File: src/rtl/bcd_string_unit.sv
// Packed-BCD string sequencer (ADD4S/SUB4S/CMP4S) wrapped around a combinational ALU.
// Flags: CY=bit0, AF=bit4, Z=bit6. ALU opcodes: ADDC=0, SUBC=1, ADJ4A=2, ADJ4S=3.
module bcd_string_unit (
  input  logic        clk,
  input  logic        reset,
  input  logic        start,
  input  logic [1:0]  op,
  input  logic [7:0]  cl,
  input  logic [15:0] ix,
  input  logic [15:0] iy,
  input  logic [15:0] flags_in,
  output logic        busy,
  output logic        done,
  output logic [15:0] flags_out,
  output logic        mem_req,
  output logic        mem_wr,
  output logic        mem_seg,
  output logic [15:0] mem_addr,
  output logic [7:0]  mem_wdata,
  input  logic        mem_ack,
  input  logic [7:0]  mem_rdata,
  output logic [3:0]  alu_operation,
  output logic [15:0] alu_ta,
  output logic [15:0] alu_tb,
  output logic        alu_wide,
  output logic [15:0] alu_flags_in,
  input  logic [15:0] alu_result,
  input  logic [15:0] alu_flags
);

  localparam logic [3:0] ALU_OP_ADDC  = 4'd0;
  localparam logic [3:0] ALU_OP_SUBC  = 4'd1;
  localparam logic [3:0] ALU_OP_ADJ4A = 4'd2;
  localparam logic [3:0] ALU_OP_ADJ4S = 4'd3;
  localparam int CY_BIT = 0;
  localparam int Z_BIT  = 6;

  typedef enum logic [2:0] {
    IDLE, RD_SRC, RD_DST, ARITH, ADJ, WR_DST, FIN
  } state_e;

  state_e      state_q, state_d;
  logic [1:0]  op_q, op_d;
  logic [15:0] ix_q, ix_d, iy_q, iy_d, flags_q, flags_d, f_q, f_d;
  logic [7:0]  n_q, n_d, i_q, i_d, s_q, s_d, d_q, d_d, t_q, t_d, r_q, r_d;
  logic        c_q, c_d, nz_q, nz_d;
  logic [15:0] flags_out_q, flags_out_d;
  logic        mem_req_q, mem_req_d, mem_wr_q, mem_wr_d, mem_seg_q, mem_seg_d;
  logic [15:0] mem_addr_q, mem_addr_d;
  logic [7:0]  mem_wdata_q, mem_wdata_d;
  logic [8:0]  n_calc;
  logic        is_add, is_cmp;
  logic        unused_alu_hi;

  assign n_calc        = ({1'b0, cl} + 9'd1) >> 1;
  assign is_add        = (op_q == 2'd0);
  assign is_cmp        = op_q[1];
  assign unused_alu_hi = ^alu_result[15:8];

  always_comb begin
    state_d = state_q;
    op_d = op_q; ix_d = ix_q; iy_d = iy_q; flags_d = flags_q; f_d = f_q;
    n_d = n_q; i_d = i_q; s_d = s_q; d_d = d_q; t_d = t_q; r_d = r_q;
    c_d = c_q; nz_d = nz_q;
    flags_out_d   = flags_out_q;
    alu_operation = ALU_OP_ADDC;
    alu_ta        = 16'h0000;
    alu_tb        = 16'h0000;
    alu_flags_in  = 16'h0000;

    case (state_q)
      IDLE: if (start) begin
        op_d = op; ix_d = ix; iy_d = iy; flags_d = flags_in; n_d = n_calc[7:0];
        i_d = 8'd0; c_d = 1'b0; nz_d = 1'b0;
        state_d = (n_calc == 9'd0) ? FIN : RD_SRC;
      end
      RD_SRC: if (mem_ack) begin
        s_d = mem_rdata;
        state_d = RD_DST;
      end
      RD_DST: if (mem_ack) begin
        d_d = mem_rdata;
        state_d = ARITH;
      end
      ARITH: begin
        alu_operation = is_add ? ALU_OP_ADDC : ALU_OP_SUBC;
        alu_ta        = {8'h00, d_q};
        alu_tb        = {8'h00, s_q};
        alu_flags_in  = flags_q;
        alu_flags_in[CY_BIT] = c_q;
        t_d = alu_result[7:0];
        f_d = alu_flags;
        state_d = ADJ;
      end
      ADJ: begin
        alu_operation = is_add ? ALU_OP_ADJ4A : ALU_OP_ADJ4S;
        alu_ta        = {8'h00, t_q};
        alu_flags_in  = f_q;
        r_d  = alu_result[7:0];
        c_d  = alu_flags[CY_BIT];
        nz_d = nz_q | (alu_result[7:0] != 8'h00);
        if (is_cmp) begin
          i_d = i_q + 8'd1;
          state_d = (i_d == n_q) ? FIN : RD_SRC;
        end else begin
          state_d = WR_DST;
        end
      end
      WR_DST: if (mem_ack) begin
        i_d = i_q + 8'd1;
        state_d = (i_d == n_q) ? FIN : RD_SRC;
      end
      FIN: state_d = IDLE;
      default: state_d = IDLE;
    endcase

    // Result flags are latched on the way into FIN so they stay valid after done.
    if (state_d == FIN && state_q != FIN) begin
      flags_out_d = flags_d;
      flags_out_d[CY_BIT] = c_d;
      flags_out_d[Z_BIT]  = ~nz_d;
    end

    // Memory outputs are derived from the state being entered, so they are registered.
    mem_req_d   = (state_d == RD_SRC) || (state_d == RD_DST) || (state_d == WR_DST);
    mem_wr_d    = (state_d == WR_DST);
    mem_seg_d   = (state_d == RD_DST) || (state_d == WR_DST);
    mem_addr_d  = (state_d == RD_SRC) ? ix_d + {8'h00, i_d} :
                  mem_seg_d           ? iy_d + {8'h00, i_d} : 16'h0000;
    mem_wdata_d = mem_wr_d ? r_d : 8'h00;
  end

  always_ff @(posedge clk) begin
    if (reset) begin
      state_q <= IDLE;
      op_q <= 2'd0; ix_q <= 16'h0; iy_q <= 16'h0; flags_q <= 16'h0; f_q <= 16'h0;
      n_q <= 8'd0; i_q <= 8'd0; s_q <= 8'd0; d_q <= 8'd0; t_q <= 8'd0; r_q <= 8'd0;
      c_q <= 1'b0; nz_q <= 1'b0;
      flags_out_q <= 16'h0;
      mem_req_q <= 1'b0; mem_wr_q <= 1'b0; mem_seg_q <= 1'b0;
      mem_addr_q <= 16'h0; mem_wdata_q <= 8'h0;
    end else begin
      state_q <= state_d;
      op_q <= op_d; ix_q <= ix_d; iy_q <= iy_d; flags_q <= flags_d; f_q <= f_d;
      n_q <= n_d; i_q <= i_d; s_q <= s_d; d_q <= d_d; t_q <= t_d; r_q <= r_d;
      c_q <= c_d; nz_q <= nz_d;
      flags_out_q <= flags_out_d;
      mem_req_q <= mem_req_d; mem_wr_q <= mem_wr_d; mem_seg_q <= mem_seg_d;
      mem_addr_q <= mem_addr_d; mem_wdata_q <= mem_wdata_d;
    end
  end

  assign busy      = (state_q != IDLE);
  assign done      = (state_q == FIN);
  assign flags_out = flags_out_q;
  assign mem_req   = mem_req_q;
  assign mem_wr    = mem_wr_q;
  assign mem_seg   = mem_seg_q;
  assign mem_addr  = mem_addr_q;
  assign mem_wdata = mem_wdata_q;
  assign alu_wide  = 1'b0;

endmodule
File: config.mk
export PLATFORM = asap7
export DESIGN_NAME = bcd_string_unit
export DESIGN_NICKNAME = d
export VERILOG_FILES = /design/src/rtl/bcd_string_unit.sv
export SDC_FILE = /design/constraint.sdc
export NUM_CORES = 1
export LEC_CHECK = 0
export ABC_AREA = 1
export BUFFER_PORTS_ARGS = -buffer_cell BUFx2_ASAP7_75t_R
export CELL_PAD_IN_SITES_DETAIL_PLACEMENT = 0
export CELL_PAD_IN_SITES_GLOBAL_PLACEMENT = 1
export CORE_MARGIN = 1
export CORE_UTILIZATION = 25
export CORNER = BC
export CTS_BUF_LIST = BUFx8_ASAP7_75t_R
export CTS_CLUSTER_DIAMETER = 10
export CTS_CLUSTER_SIZE = 12
export DETAILED_ROUTE_END_ITERATION = 6
export GPL_TIMING_DRIVEN = 0
export PLACE_DENSITY = 0.62
export SYNTH_ARGS = -nofsm -noshare
export SYNTH_HDL_FRONTEND = slang
export SYNTH_SLANG_ARGS = --single-unit
export TNS_END_PERCENT = 1
File: constraint.sdc
# times in ps, capacitances in fF
create_clock -name clk -period 420 [get_ports clk]
set_input_delay 21 -clock clk [delete_from_list [all_inputs] [get_ports clk]]
set_output_delay 21 -clock clk [all_outputs]
set_load 1 [all_outputs]
Word-level counts from Yosys, hierarchy flattened
Cells that the tools add are included.
- bitwise operators: 3
- equal/unequal tests: 12
- add/sub/neg operators: 4
- reductions and logical operators: 13
- mux-type cells: 31
- operators by type and width (kind ; count):
    $mux W16 ; 8
    $mux W8 ; 5
    $add A16 B8 Y16 ; 2
    $pmux W16 S2 ; 1
    $pmux W8 S3 ; 1
    $mux W3 ; 7
    $pmux W3 S6 ; 1
    $pmux W8 S2 ; 1
    $eq A3 B3 Y1 const B ; 5
    $add A8 B1 Y9 const B ; 1
    $eq A3 B2 Y1 const B ; 3
    $logic_not A9 Y1 ; 1
    $add A8 B1 Y8 const B ; 1
    $eq A8 B8 Y1 ; 1
    $reduce_bool A8 Y1 ; 1
    $eq A3 B1 Y1 const B ; 2
    $reduce_and A2 Y1 ; 3
    $mux W1 ; 4
    $pmux W1 S2 ; 2
    $pmux W2 S2 ; 1
    $logic_not A3 Y1 ; 1
    $logic_or A1 B1 Y1 ; 3
    $ne A3 B3 Y1 const B ; 1
    $reduce_bool A3 Y1 ; 1
    other kinds (5) ; 6
- word-level logic and storage cells: 84
- register bits: 162

Depth between registers and ports, before layout
Gate-level depths: netlist (run 1).
- word-level depth: 9
- depth in mapped cells: 22
- depth with buffers taken out: 20

Least setup slack after synthesis (run 1)
Ideal clock, no wire load.
- kind: reg-to-reg
- from: register state_q[0]
- to: register mem_addr_q[15] (netlist: mem_addr[15])
- data required time: 404.7 ps
- cell stages (with the launch flop): 22
- data arrival time: 412.3 ps
- setup slack: -7.7 ps
- path through: DFFHQNx1 -> BUFx3 -> NAND2x2 -> NOR2x1 -> NAND2x2 -> BUFx2 -> BUFx2 -> BUFx2 -> BUFx2 -> NOR2x1 -> AO21x1 -> FAx1 -> INVx1 -> FAx1 -> AOI21x1 -> NOR3x1 -> OAI21x1 -> OAI21x1 -> INVx1 -> NAND2x1 -> NAND2x1 -> NAND2x1
- cells in the longest elaborated chain, start to end: 6
- ends and longest elaborated chain (item ; line ; text):
    start: declaration ; 42 ; state_e state_q, state_d;
    start signal: assignment ; 143 ; state_q <= state_d;
    parallel branches: the longest is 5 deep, another holds $add A16 B8 Y16 ; -- ;
    $mux W16 (*) ; 128 ; mem_addr_d = (state_d == RD_SRC) ? ix_d + {8'h00, i_d} :
    end signal: assignment ; 149 ; mem_addr_q <= mem_addr_d; mem_wdata_q <= mem_wdata_d;
    end: declaration ; 49 ; logic [15:0] mem_addr_q, mem_addr_d;
Every way passes the cells marked *.
A chain may end at the register's enable or synchronous reset.

Final worst setup path (run 1)
- from: register state_q[1]
- to: register mem_addr_q[12] (netlist: mem_addr[12])
The elaborated chain is that of the path after synthesis.

==> metrics.txt, run 1 <==
status finished, final reports clean; flops & latches, synth 161; clk root buf BUFx8; Via Count 11,240; Required @ worst endpoint 458 ps; worst slew pin tran 66.35 ps; Hold Path Class primary input to register; H-tree levels 4; YS warnings 1; grt ovf 0; count of cell types in the netlist 38; Arrival @ worst endpoint 439 ps; Clk Latency, worst-skew pair 51 ps; Chip Width 25.77 microns; cells after synthesis 1,201; area growth from synthesis to layout 22.77%; number of port buffers 168; commonest non-fill, non-tap cells in the layout BUFx2, INVx1, DFFHQNx1, OA21x2, NOR2x1; final-report hold violation count 0; area of the die 664.0 sq um; WP depth 21; Mean Syn Cell Area 0.1176 sq um; Inserted Clock Buffers 17; Iteration-0 DRC Markers 133; Routed WL 3951 microns; CP max stage delay 36 ps; P_leak 0.1105 uW; antenna-violating nets left 0; Global Route Usage Sum 7.137%; critical path's top delay family simple AND/OR/NAND/NOR gates; clk buf depth 2; fmax 2488 MHz; CTS tree done; Placer Congestion 0.5717; hold depth 4; Slew HR 79.26%; CTS Sinks 161; final setup fails 0; crit-path max FO 10; final hold slack 3.973 ps; Layout Nets 1,629; CP bufs+invs 5; number of global-route vias before repair 10,350; crit path cell chain BUFx3, INVx2, NOR2x2, NAND3x1, NAND2x2, AND2x2, AO21x1, INVx1, NOR2x1, FAx1, INVx1, AO21x1, INVx1, OAI21x1, AOI21x1, OAI21x1, NAND2x1, AOI21x1, XOR2x2, NAND2x1, AOI21x1; drt wl/cell 2.311 microns; Core ar. 556.9 sq um; clock slew seen by the registers of the worst setup and hold paths 15 ps; n_diodes 0; DRC Markers 0; R2R depth 21; Final Skew 4.021 ps; CP Class register to register; largest net degree at the start of global routing 20; Power per Cell Area 9018 nW/um^2; MaxCap Viol Count 0; min Tclk post-route 401.9 ps; dpl hpwl 3160 microns; Chip Height 25.77 microns; commonest non-fill, non-tap cell in the layout BUFx2; total power 1564 uW; share of cells above drive strength 1 40.17%; max-slew violation count 0; initial core utilization 25.37%; row count 87; Max VDD drop 2.563 mV; via-per-instance ratio 6.573; first-pass GRT wire length 5847 microns; sequential area share after synthesis 33.24%; num ports 200; Pre-antenna DRT Iters 3; Crit-path slowest cell DFFHQNx1; startpoint types register; fin crit share 95.68%; RSZ-0062 raised after global routing no; Mapped Area 141.3 sq um; CP endpoint kind register
-- worst paths after layout --
check                start       endpoint  slack [ps]
max             state_q[1]   mem_addr[12]          18
min                  ix[8]        ix_q[8]           4
max reg2reg     state_q[1]   mem_addr[12]          18
min reg2reg  flags_out[13]  flags_out[13]          36
-- registers in the layout, indices dropped and copies added, names as in the netlist, 2 cells and up --
signal / cells
flags_out: 16
mem_addr: 16
ix_q: 16
op_q: 2
t_q: 8
r_q: 8
d_q: 8
flags_q: 15
state_q: 3
mem_wdata: 8
iy_q: 16
i_q: 8
s_q: 8
n_q: 8
f_q: 16
-- worst min-delay path, cell delays in order --
cell	delay, ps
BUFx2	11
INVx1	5
OA21x2	20
NOR2x1	8
-- synthesized netlist by cell type, drive strengths merged --
master	number	area (sq um)
TIELO	1	0.04374
MAJ	2	0.2624
OR5	8	0.9331
AO22	1	0.1312
AO221	1	0.1458
AOI22	1	0.1458
OA21	106	10.82
OR2	1	0.08748
NAND2	106	10.03
OR3	1	0.08748
OR4	5	0.5103
FA	4	0.8165
XOR2	30	4.811
OAI21	61	7.115
AO21	68	5.949
AOI21	67	7.815
NOR2	112	10.15
AND4	2	0.2041
DFFHQN	161	46.95
AND2	30	2.624
AND3	31	2.712
NOR3	10	1.604
INV	239	10.66
AO32	25	2.916
OA211	12	1.400
XNOR2	10	1.618
NAND3	28	4.753
BUF	78	5.963
-- timing repair --
| action | 4_1_cts | 5_1_grt |
|---|---|---|
| hold endpoints to repair | 91 | 0 |
| gates cloned | 0 | 1 |
| resized for setup | 7 | 7 |
| setup buffers | 3 | 7 |
| endpoints found under the setup margin | 14 | 10 |
| pin swaps | 4 | 12 |
| hold buffers | 107 | 0 |
-- area by class of cell --
cell class	instances	area (sq um)
plain buffers	77	6.240
clock buffers	17	2.974
clock inverters	15	1.779
fillers	2770	383.4
inverters	239	10.67
multi-input cells	722	77.81
flip-flops and latches	161	46.95
well taps	174	5.074
tie cells	19	0.8311
repair buffers	286	21.08
-- per-layer routing --
metal,vias to the layer above,GRT usage [%],wire (microns)
M7,-,0,0
M1,4428,-,-
M5,0,1.948,119
M4,138,2.455,295
M3,527,13.75,1834
M2,6147,16.69,1701
M6,0,0,0
-- report_power, final --
group	switching (uW)	internal [uW]
Clock	250	207
Sequential	15.5	637
Combinational	261	193
Total	527	1040
-- cells by family (layout without fill, tap and decap cells) --
| group | after synthesis | after routing | share of synthesized area (%) |
|---|---|---|---|
| buf+inv | 317 | 634 | 11.77 |
| fa+ha+maj | 6 | 6 | 0.7638 |
| flops | 161 | 161 | 33.24 |
| simple gates | 334 | 334 | 23.85 |
| other cells | 1 | 19 | 0.03097 |
| xor+xnor | 40 | 40 | 4.552 |
| compound gates | 342 | 342 | 25.79 |
-- through the flow --
step | setup TNS [ps] | utilization, % | setup WS (ps) | instance area [sq um] | std cells
finish | 0 | 31.14 | 18.14 | 173.4 | 1710
global route | 0 | 31.14 | 2.096 | 173.4 | 1710
CTS | 0 | 30.95 | 0.5746 | 172.3 | 1702
detailed placement | -744.5 | 28.63 | -67.23 | 159.4 | 1561
global placement | -749.1 | 28.63 | -67.07 | 159.4 | 1561
floorplan | 0 | - | 1.097 | 142.1 | 1219
Power figures use the tool's default switching activity.
==> run 2: changes to the inputs <==
--- a/config.mk
+++ b/config.mk
@@ -5,7 +5,6 @@
 export SDC_FILE = /design/constraint.sdc
 export NUM_CORES = 1
 export LEC_CHECK = 0
-export ABC_AREA = 1
 export BUFFER_PORTS_ARGS = -buffer_cell BUFx2_ASAP7_75t_R
 export CELL_PAD_IN_SITES_DETAIL_PLACEMENT = 0
 export CELL_PAD_IN_SITES_GLOBAL_PLACEMENT = 1
==> run 2 against run 1 <==
Critical endpoint is now mem_addr[15]. Utilization grew 0.77 points. Via count shrank 16%. Fmax shrank 2.0%. Hold slack lost 0.98 ps. Wire length shrank 14%. Synthesized cell count shrank 23%. Sequential share of layout area grew 3.4 points. First-iteration DRC count grew 2.3%.
==> metrics.txt, run 2 <==
share of cells above drive strength 1 50.96%; Main synth FF type DFFHQNx1; fmax 2439 MHz; commonest non-fill, non-tap cells in the layout BUFx2, DFFHQNx1, NAND2x1, INVx1, OA211x2; Layout Nets 1,343; ranking of synthesized cells by area DFFHQNx1, NAND2x1, OA211x2; H-tree levels 4; grt ovf 0; setup TNS 0 ps; MaxCap Viol Count 0; FF/Latch Area 46.96 sq um; first-pass GRT wire length 4996 microns; routed wl M4 298 microns; YS warnings 1; DRC Markers 0; flops & latches, synth 161; sequential area share after synthesis 38.41%; worst slew pin tran 62.50 ps; num ports 200; cell with the most instances after synthesis DFFHQNx1; dpl hpwl 2573 microns; initial core utilization 25.31%; Final Skew 5.248 ps; Pre-antenna DRT Iters 4; commonest non-fill, non-tap cell in the layout BUFx2; area of the multi-input gates 65.33 sq um; Via Count 9,464; row count 81; fin crit share 97.62%; R2R depth 19; CP bufs+invs 6; Placer Congestion 0.5457; WP depth 19; DRT M2 WL 1513 microns; Yosys top cell area share 38.41%; drt wl/cell 2.401 microns; WL M3 1482 microns; placement-stage cell area 141.1 sq um; RSZ-0062 raised after global routing yes; n_diodes 0; Chip Height 24.11 microns; cells after synthesis 928; Iteration-0 DRC Markers 136; Clk Latency, worst-skew pair 52 ps; area growth from synthesis to layout 26.11%; number of global-route vias before repair 8,753; asr flop ratio synth 0%; CP Class register to register; Mean Syn Cell Area 0.1317 sq um; Mapped Area 122.2 sq um; top post-synthesis cells by count DFFHQNx1, NAND2x1, OA211x2; cell taking the most area after synthesis DFFHQNx1; final-report hold violation count 0; largest net degree at the start of global routing 20; startpoint types register; clock slew seen by the registers of the worst setup and hold paths 15 ps; final std cells w/o fill 1,412; Max VDD drop 4.584 mV; hold depth 3; Inserted Clock Buffers 17; number of port buffers 171; Global Route Usage Sum 7.005%; Final Cell Area 154.2 sq um; CP endpoint kind register; Final Util 31.91%; count of cell types in the netlist 51; clk root buf BUFx8; CTS Sinks 161; area of the die 581.4 sq um; CP max stage delay 43 ps; Required @ worst endpoint 468 ps; via-per-instance ratio 6.703; Routed WL 3390 microns; filler instances 2,262; P_leak 0.1003 uW; critical path's top delay family compound AO/OA/AOI/OAI gates; crit path cell chain AND4x1, BUFx6f, BUFx6f, BUFx12f, BUFx12f, NOR2x1, AO21x2, AND2x2, FAx1, INVx1, FAx1, INVx1, MAJx2, MAJx2, OA211x2, OR3x1, AO22x2, XNOR2x1, AO32x1; Core ar. 483.0 sq um; CTS tree done; clk buf depth 2; Arrival @ worst endpoint 458 ps; Slew HR 80.47%; antenna-violating nets left 0; Hold Path Class primary input to register; Placed Cells 1,279; min Tclk post-route 410.0 ps; max-slew violation count 0; final setup fails 0; Crit-path slowest cell DFFHQNx1; status finished, final reports clean; crit-path max FO 14; Power per Cell Area 9365 nW/um^2; Chip Width 24.11 microns
## run 2: cell types whose count changed after synthesis, moves of 20 or more
cell,delta
INVx1,-148
OA211x2,+71
OA21x2,-71
AOI21x1,-61
OAI21x1,-47
AO21x1,-37
NOR2x1,-33
OAI22x1,+26
AND2x2,+24
NAND3x1,-21
NAND2x1,+20
## run 2: timing repair
item | CTS | global route
gates cloned | 0 | 1
gates resized for setup | 12 | 3
setup buffers | 15 | 2
pin swaps | 11 | 5
endpoints found under the setup margin | 9 | 8
endpoints found under the hold margin | 75 | 2
hold buffers | 83 | 2
## run 2: routing by layer
| metal | track usage [%] | part of all wire (%) |
|---|---|---|
| M2 | 17.11 | 45 |
| M3 | 12.60 | 44 |
| M4 | 3.051 | 8.8 |
| M5 | 1.734 | 2.8 |
| M6 | 0 | 0 |
| M7 | 0 | 0 |
## run 2: final cells by class
| cell class | instances | share of cell area [%] |
|---|---|---|
| buffer | 80 | 4.493 |
| clock buffer | 19 | 2.156 |
| clock inverter | 13 | 1.353 |
| inverter | 83 | 2.374 |
| multi-input combinational | 601 | 42.38 |
| sequential | 161 | 30.46 |
| tap | 162 | 3.064 |
| tie | 19 | 0.5391 |
| timing repair buffer | 274 | 13.18 |
## run 2: stage by stage
stage | hold WS (ps) | total power, uW | setup slack (ps)
floorplan | 32.08 | 899.3 | -17.13
CTS | 0.02136 | 1453 | 0.8771
global placement | 43.61 | 964.1 | -65.52
global route | 0.001339 | 1486 | -2.067
finish | 2.989 | 1444 | 10.02
detailed placement | 43.63 | 964.3 | -61.90
## run 2: worst paths after layout
check | startpoint | to | slack [ps]
max reg2reg | state_q[1] | mem_addr[15] | 10
min | op[0] | op_q[0] | 3
min reg2reg | nz_q | nz_q | 45
max | state_q[1] | mem_addr[15] | 10
## run 2: power breakdown
group	total (uW)	internal (uW)	switching, uW	leakage, uW
clock network	478	226	252	0.00385
logic	318	160	159	0.0701
registers	648	628	19.8	0.0264
## run 2: logic make-up (layout without fill, tap and decap cells)
group | count (synthesis) | after routing | share of synthesized area, %
adder cells (fa/ha/maj) | 11 | 11 | 1.419
AO/OA/AOI/OAI | 230 | 230 | 22.20
buffers and inverters | 165 | 469 | 8.170
other | 1 | 19 | 0.03578
flip-flops | 161 | 161 | 38.41
XOR/XNOR | 44 | 44 | 5.833
AND/OR/NAND/NOR | 316 | 316 | 23.94
## run 2: worst register-to-register path: stages (launching register included)
cell and delay (ps):
DFFHQNx1 43, AND4x1 27, BUFx6f 14, BUFx6f 15, BUFx12f 16, BUFx12f 23
NOR2x1 7, AO21x2 23, AND2x2 20, FAx1 23, INVx1 14, FAx1 17
INVx1 11, MAJx2 21, MAJx2 21, OA211x2 31, OR3x1 21, AO22x2 21
XNOR2x1 14, AO32x1 23
==> run 3: changes to the inputs <==
--- a/config.mk
+++ b/config.mk
@@ -16,7 +16,7 @@
 export CTS_CLUSTER_SIZE = 12
 export DETAILED_ROUTE_END_ITERATION = 6
 export GPL_TIMING_DRIVEN = 0
-export PLACE_DENSITY = 0.62
+export PLACE_DENSITY = 0.6
 export SYNTH_ARGS = -nofsm -noshare
 export SYNTH_HDL_FRONTEND = slang
 export SYNTH_SLANG_ARGS = --single-unit
==> constraint.sdc (replaced) <==
# times in ps, capacitances in fF
create_clock -name clk -period 390 [get_ports clk]
set_input_delay 19.5 -clock clk [delete_from_list [all_inputs] [get_ports clk]]
set_output_delay 19.5 -clock clk [all_outputs]
set_load 0.5 [all_outputs]
==> run 3 against run 2 <==
The flow now finishes with violations (setup timing). Combinational power increased by 10%. Clock skew decreased by 1.3 ps. Fmax increased by 4.1%. Global-route usage increased by 0.13 points. Setup slack got worse by 14 ps. Wire length increased by 2.1%. Clock-buffer cell count decreased by 1. Hold slack got worse by 0.51 ps. Utilization increased by 0.47 points. Register-to-register slack got worse by 14 ps. Cell area increased by 1.5%. Critical path type unchanged. Largest power group unchanged.
==> metrics.txt, run 3 (synthesis results as in run 2) <==
Placer Congestion 0.5497; Required @ worst endpoint 432 ps; largest net degree at the start of global routing 17; share of cells above drive strength 1 52.47%; Max VDD drop 4.953 mV; area of the multi-input gates 65.80 sq um; RSZ-0062 raised after global routing yes; routed wl M4 256 microns; worst slew pin tran 62.28 ps; fin crit share 101.0%; drt wl/cell 2.413 microns; number of port buffers 171; via-per-instance ratio 6.725; DRT M2 WL 1579 microns; number of global-route vias before repair 8,866; clock slew seen by the registers of the worst setup and hold paths 18 ps; total power 1548 uW; antenna-violating nets left 0; CTS Sinks 161; final setup fails 6; MaxCap Viol Count 0; Layout Nets 1,366; Power per Cell Area 9895 nW/um^2; final-report hold violation count 0; row count 81; commonest non-fill, non-tap cells in the layout BUFx2, DFFHQNx1, NAND2x1, OA211x2, INVx1; WL M3 1520 microns; max-slew violation count 0; fmax 2539 MHz; H-tree levels 4; Arrival @ worst endpoint 436 ps; CP Class register to register; crit path cell chain BUFx3, AND2x4, OR4x1, BUFx6f, BUFx6f, OR3x1, AND2x4, FAx1, BUFx3, NOR3x1, AO31x2, MAJx2, OR5x2, NAND3x2, AND3x4, XOR2x1, AO32x2; clk buf depth 2; Pre-antenna DRT Iters 4; commonest non-fill, non-tap cell in the layout BUFx2; placement-stage cell area 141.1 sq um; min Tclk post-route 393.8 ps; crit-path max FO 7; area growth from synthesis to layout 27.96%; n_diodes 0; CP max stage delay 43 ps; Core ar. 483.0 sq um; Chip Width 24.11 microns; area of the die 581.4 sq um; Hold Path Class primary input to register; Routed WL 3462 microns; first-pass GRT wire length 5078 microns; filler instances 2,348; grt ovf 0; FF/Latch Area 46.98 sq um; CTS tree done; Final Skew 3.900 ps; Final Util 32.38%; CP bufs+invs 4; setup ws final -3.804 ps; P_leak 0.1033 uW; Slew HR 80.54%; Iteration-0 DRC Markers 191; Crit-path slowest cell OR5x2; failing checks setup timing; initial core utilization 25.31%; critical path's top delay family simple AND/OR/NAND/NOR gates; Final Cell Area 156.4 sq um; clk root buf BUFx8; Via Count 9,650; Global Route Usage Sum 7.136%; Inserted Clock Buffers 17; startpoint types register; Clk Latency, worst-skew pair 52 ps; status finished with violations; DRC Markers 0; dpl hpwl 2595 microns; Chip Height 24.11 microns; num ports 200; CP endpoint kind register
## run 3: final cells by class
class	instances	area share (%)
buffer	78	4.409
clock buffer	18	2.013
clock inverter	14	1.230
inverter	83	2.386
multi-input combinational	601	42.07
sequential	161	30.03
tap	162	3.020
tie	19	0.5313
timing repair buffer	299	14.31
## run 3: metal layers
layer  global-route usage (%)  up-vias
M4                      2.388       86
M1                          -     3759
M5                      1.948        2
M6                          0        0
M7                          0        -
M3                      13.05      509
M2                      17.67     5294
## run 3: path summary, 6_finish.rpt
check,startpoint,end,slack [ps],cells after the start
max,state_q[0],mem_addr[10],-4,17
min,alu_result[7],t_q[7],2,3
max reg2reg,state_q[0],mem_addr[10],-4,17
min reg2reg,nz_q,nz_q,46,3
## run 3: worst reg2reg max path, delay by kind of cell, from the launching register on
family | cells | stage delay (ps)
AOI/OAI and AO/OA | 2 | 39
xor gates and xnor gates | 1 | 15
and+or+nand+nor | 8 | 181
adders and majority gates | 2 | 43
DFF | 1 | 39
buffers and inverters | 4 | 68
## run 3: what timing repair did
item,in CTS,in global routing
gates resized for setup,24,8
endpoints found under the hold margin,78,4
pin swaps,18,19
endpoints found under the setup margin,13,8
setup buffers,27,7
hold buffers,89,4
gates cloned,1,0
## run 3: per-stage QoR
step	setup WS [ps]	hold slack, ps	setup TNS (ps)	instances
after floorplan	-47.13	30.58	-290.2	946
after global placement	-94.40	42.14	-792.8	1279
after detailed placement	-91.79	42.13	-764.2	1279
after CTS	-4.576	0.01311	-13.76	1426
after global routing	-13.36	0.1203	-88.08	1435
final	-3.804	2.479	-9.976	1435
## run 3: power breakdown
part	switching (uW)	total (uW)	internal, uW	leakage (uW)
registers	21.9	698	676	0.0265
logic	172	351	179	0.0731
clock network	266	499	233	0.00373
